**config.mk**
```make
export PLATFORM = asap7
export DESIGN_NAME = binary_to_bcd
export DESIGN_NICKNAME = d
export VERILOG_FILES = /design/src/rtl/binary_to_bcd.sv
export SDC_FILE = /design/constraint.sdc
export NUM_CORES = 1
export LEC_CHECK = 0
export ABC_AREA = 1
export BUFFER_PORTS_ARGS = -buffer_cell BUFx3_ASAP7_75t_R
export CORE_MARGIN = 1.5
export CORE_UTILIZATION = 40
export CORNER = TC
export DETAILED_ROUTE_END_ITERATION = 7
export PLACE_DENSITY_LB_ADDON = 0.3
export SKIP_CTS_REPAIR_TIMING = 1
export SLEW_MARGIN = 10
export SYNTH_ARGS = -nofsm -noshare
export SYNTH_HDL_FRONTEND = slang
export SYNTH_SLANG_ARGS = --single-unit
```
**constraint.sdc**
```tcl
# times in ps, capacitances in fF
create_clock -name clk -period 620 [get_ports clk]
set_clock_uncertainty 20 [all_clocks]
set_input_delay 155 -clock clk [delete_from_list [all_inputs] [get_ports clk]]
set_output_delay 155 -clock clk [all_outputs]
set_load 1 [all_outputs]
```
**src/rtl/binary_to_bcd.sv**
```systemverilog
// Free-running sequential double-dabble converter: samples bnum, shifts it
// through a BCD register over IN_WIDTH cycles, then publishes the low three digits.
module binary_to_bcd #(
  parameter int IN_WIDTH   = 33,
  parameter int BCD_DIGITS = 10
) (
  input  logic                clk,
  input  logic                rst_n,
  input  logic [IN_WIDTH-1:0] bnum,
  output logic [3:0]          hundreds,
  output logic [3:0]          tens,
  output logic [3:0]          ones,
  output logic                overflow,
  output logic                done
);

  localparam logic [1:0] IDLE  = 2'd0;
  localparam logic [1:0] SHIFT = 2'd1;
  localparam logic [1:0] DONE  = 2'd2;

  localparam int BCD_W = 4 * BCD_DIGITS;
  localparam int CNT_W = $clog2(IN_WIDTH + 1);
  localparam logic [CNT_W-1:0] LAST_SHIFT = CNT_W'(IN_WIDTH - 1);

  logic [1:0]                  state_reg;
  logic [1:0]                  state_next;
  logic [IN_WIDTH-1:0]         bin_reg;
  logic [BCD_W-1:0]            bcd_reg;
  logic [CNT_W-1:0]            count_reg;
  logic [BCD_W-1:0]            bcd_adj;
  logic [BCD_W+IN_WIDTH-1:0]   shift_next;

  // Digits 0..4 pass through; 5..9 get +3 so the following shift carries into the next digit.
  genvar gi;
  generate
    for (gi = 0; gi < BCD_DIGITS; gi++) begin : g_adj
      assign bcd_adj[gi*4 +: 4] = (bcd_reg[gi*4 +: 4] >= 4'd5) ?
                                  bcd_reg[gi*4 +: 4] + 4'd3 : bcd_reg[gi*4 +: 4];
    end
  endgenerate

  assign shift_next = {bcd_adj, bin_reg} << 1;

  always_comb begin
    state_next = state_reg;
    case (state_reg)
      IDLE:    state_next = SHIFT;
      SHIFT:   if (count_reg == LAST_SHIFT) state_next = DONE;
      DONE:    state_next = IDLE;
      default: state_next = IDLE;
    endcase
  end

  always_ff @(posedge clk or negedge rst_n) begin
    if (!rst_n) begin
      state_reg <= IDLE;
      bin_reg   <= '0;
      bcd_reg   <= '0;
      count_reg <= '0;
      hundreds  <= 4'd0;
      tens      <= 4'd0;
      ones      <= 4'd0;
      overflow  <= 1'b0;
      done      <= 1'b0;
    end else begin
      state_reg <= state_next;
      done      <= 1'b0;
      case (state_reg)
        IDLE: begin
          bin_reg   <= bnum;
          bcd_reg   <= '0;
          count_reg <= '0;
        end
        SHIFT: begin
          bcd_reg   <= shift_next[BCD_W+IN_WIDTH-1:IN_WIDTH];
          bin_reg   <= shift_next[IN_WIDTH-1:0];
          count_reg <= count_reg + CNT_W'(1);
        end
        DONE: begin
          ones     <= bcd_reg[3:0];
          tens     <= bcd_reg[7:4];
          hundreds <= bcd_reg[11:8];
          // Anything in the thousands digit or above means the value is >= 1000.
          overflow <= |bcd_reg[BCD_W-1:12];
          done     <= 1'b1;
        end
        default: ;
      endcase
    end
  end

endmodule

```
==> metrics.txt <==
status finished clean; via/cell ratio 6.64; cell accounting for the most synthesized area DFFASRHQNx1; M2 Wirelength 497 um; first-pass GRT wire length about 2.1 mm; cell row count 49; Largest register FFs 40; Setup TNS Final 0 ps; worst r2r src state_reg[1]; worst path required time 649 ps; filler cell count 881; share of the yosys chip area belonging to registers 0.497; complex-gate fraction of the synthesized area 0.231; Die Ht roughly 16 um; XOR/XNOR Fraction of Synth Area 0.0310; DIE AREA 271 um2; Hold Path Cell Cnt 1; hold path start bin_reg[32]; r2r worst-path depth 3; fmax ~2600 MHz; Synth Area per Inst 0.150 um2; fin cells 717; area of the multi-input gates 31.2 um2; Rel. slew slack 0.491; Worst setup EP type flip-flop; RSZ-0062 raised after global routing no; TritonCTS clock tree done; Pwr Density 5540 nW/um2; leakage power roughly 0.056 uW; CTS Buf Count 9; Post-Route WL 1.31 mm; synthesis-to-layout area growth 15.8%; n_diodes 0; Top Ports 49; Worst EP arrival 418 ps; DRT antenna net count 0; setup slack, reg-to-reg 231 ps; Simple-Gate Fraction of Synth Area 0.168; endpoints failing hold 0; total gr overflow 0; starting density of the core 0.408; Clock Tree Buf Depth 2; Synth top area share 0.497; DR vias 4762; Max-cap violations 0; Cell variety after synth 29; sequential cell area 36.0 um2; Synth area leaders DFFASRHQNx1 (50%), NOR2x1 (7.8%), AO221x1 (6.4%); Least-Margin Pin Slew 163 ps; M4 wire len 85 um; Yosys warning total 1; initial drt markers about 130; # port buffers 48; fin crit share 0.628; Worst VDD drop roughly 1.7 mV; Yosys reg bits 95; Syn Inst Count 482; largest net degree at the start of global routing 51; type of origin of the critical path flip-flop; critical path type reg2reg; Clock Tree Root BUFx4; DR top layer M5; H-tree depth 3; wire length per cell about 1.8 um; gr usage total 0.0606; Core Footprint 178 um2; clk slew on worst S/H paths 31 ps; Final #Nets 649; largest fanout on the critical path 34; Hold Path Class reg2reg; worst reg2reg endpoint bin_reg[18]; Min Hold Slack 36.0 ps; share of layout cells above drive strength 1 0.171; most numerous cell in the Yosys netlist DFFASRHQNx1; drt drc 0; Synth Flop Type DFFASRHQNx1; vias in the first global route 4483; Cell Area, Synth roughly 73 um2; Detailed Routing Iterations Pass 1 6; largest family of logic cells by synthesized area compound AO/OA/AOI/OAI gates; Commonest cells post-synth DFFASRHQNx1 (95), INVx1 (68), NOR2x1 (65); DP Wirelength about 880 um; Adder-Cell Fraction of Synth Area 0; M3 WL 661 um; Hold Path End bcd_reg[0]; Placed Cells 701; GPL Wtd Cong between 0.5 and 0.6; final setup fails 0; Final Max Slew Viols 0; Final min period around 390 ps; clock sink count 95; FFs w/ async S/R, synth 1.00; Die W 16.5 um; clock latency on the worst-skew pair ~66 ps
==> critical path: stages, from the launching register on <==
cell and delay (ps):
DFFASRHQNx1 122, BUFx3 87, AND2x2 79, AO221x1 46
==> cell families after synthesis <==
| group | Yosys count |
|---|---|
| buffers and inverters | 97 |
| flip-flops | 95 |
| AND/OR/NAND/NOR | 136 |
| AO/OA/AOI/OAI | 139 |
| XOR/XNOR | 14 |
| other | 1 |
==> area by class of cell <==
cell class,count,area share
clock inverters,6,0.00972
repair buffers,54,0.0569
inverters,70,0.0368
well taps,98,0.0340
flip-flops and latches,95,0.429
multi-input cells,289,0.371
clock buffers,10,0.0134
tie cells,95,0.0495
==> routing by layer <==
layer  vias up  GRT usage
M6           0          0
M4          43     0.0113
M1        1777          -
M3         219      0.120
M2        2723      0.139
M7           -          0
M5           0     0.0268
==> cell usage in the layout, fill, tap and decap left out <==
cell type and instances:
AND2x2 7, AND3x1 11, AND4x1 1, AO21x1 39, AO221x1 32, AO22x1 10
AOI211x1 1, AOI21x1 7, BUFx10 1, BUFx3 53, BUFx4 9, BUFx6f 1
CKINVDCx5p33 1, DFFASRHQNx1 95, INVx1 68, INVx2 2, INVx3 2, INVx4 1
INVx6 1, INVx8 1, NAND2x1 46, NAND2x2 2, NAND3x1 1, NOR2x1 65
NOR3x1 1, OA211x2 7, OA21x2 3, OAI21x1 20, OAI22x1 20, OR2x2 1
OR3x1 1, TIEHIx1 95, XNOR2x2 2, XOR2x2 12
==> power breakdown <==
group          total (uW)  internal [uW]  switching, uW
Clock                 107           39.1           68.1
Sequential            201            176           24.7
Combinational         157           80.4           76.9
Total                 466            296            170
==> how the worst max path moves through the flow <==
stage	start	endpoint	slack (ps)	cells after the start
floorplan	state_reg[0]	bcd_reg[23]	376	7
global placement	state_reg[1]	bin_reg[26]	247	3
detailed placement	state_reg[1]	bin_reg[18]	238	3
CTS	state_reg[1]	bin_reg[18]	238	3
global route	state_reg[1]	bin_reg[18]	221	3
finish	state_reg[1]	bin_reg[18]	231	3
==> stage by stage <==
step / utilization / setup WS, ps / power [uW] / area, um2
floorplan: - / 376 / 330 / 76.6
global placement: 0.461 / 247 / 361 / 82.1
detailed placement: 0.461 / 238 / 364 / 82.1
CTS: 0.472 / 238 / 469 / 84.0
global route: 0.472 / 221 / 484 / 84.0
finish: 0.472 / 231 / 466 / 84.0
(Power assumes the default switching activity.)
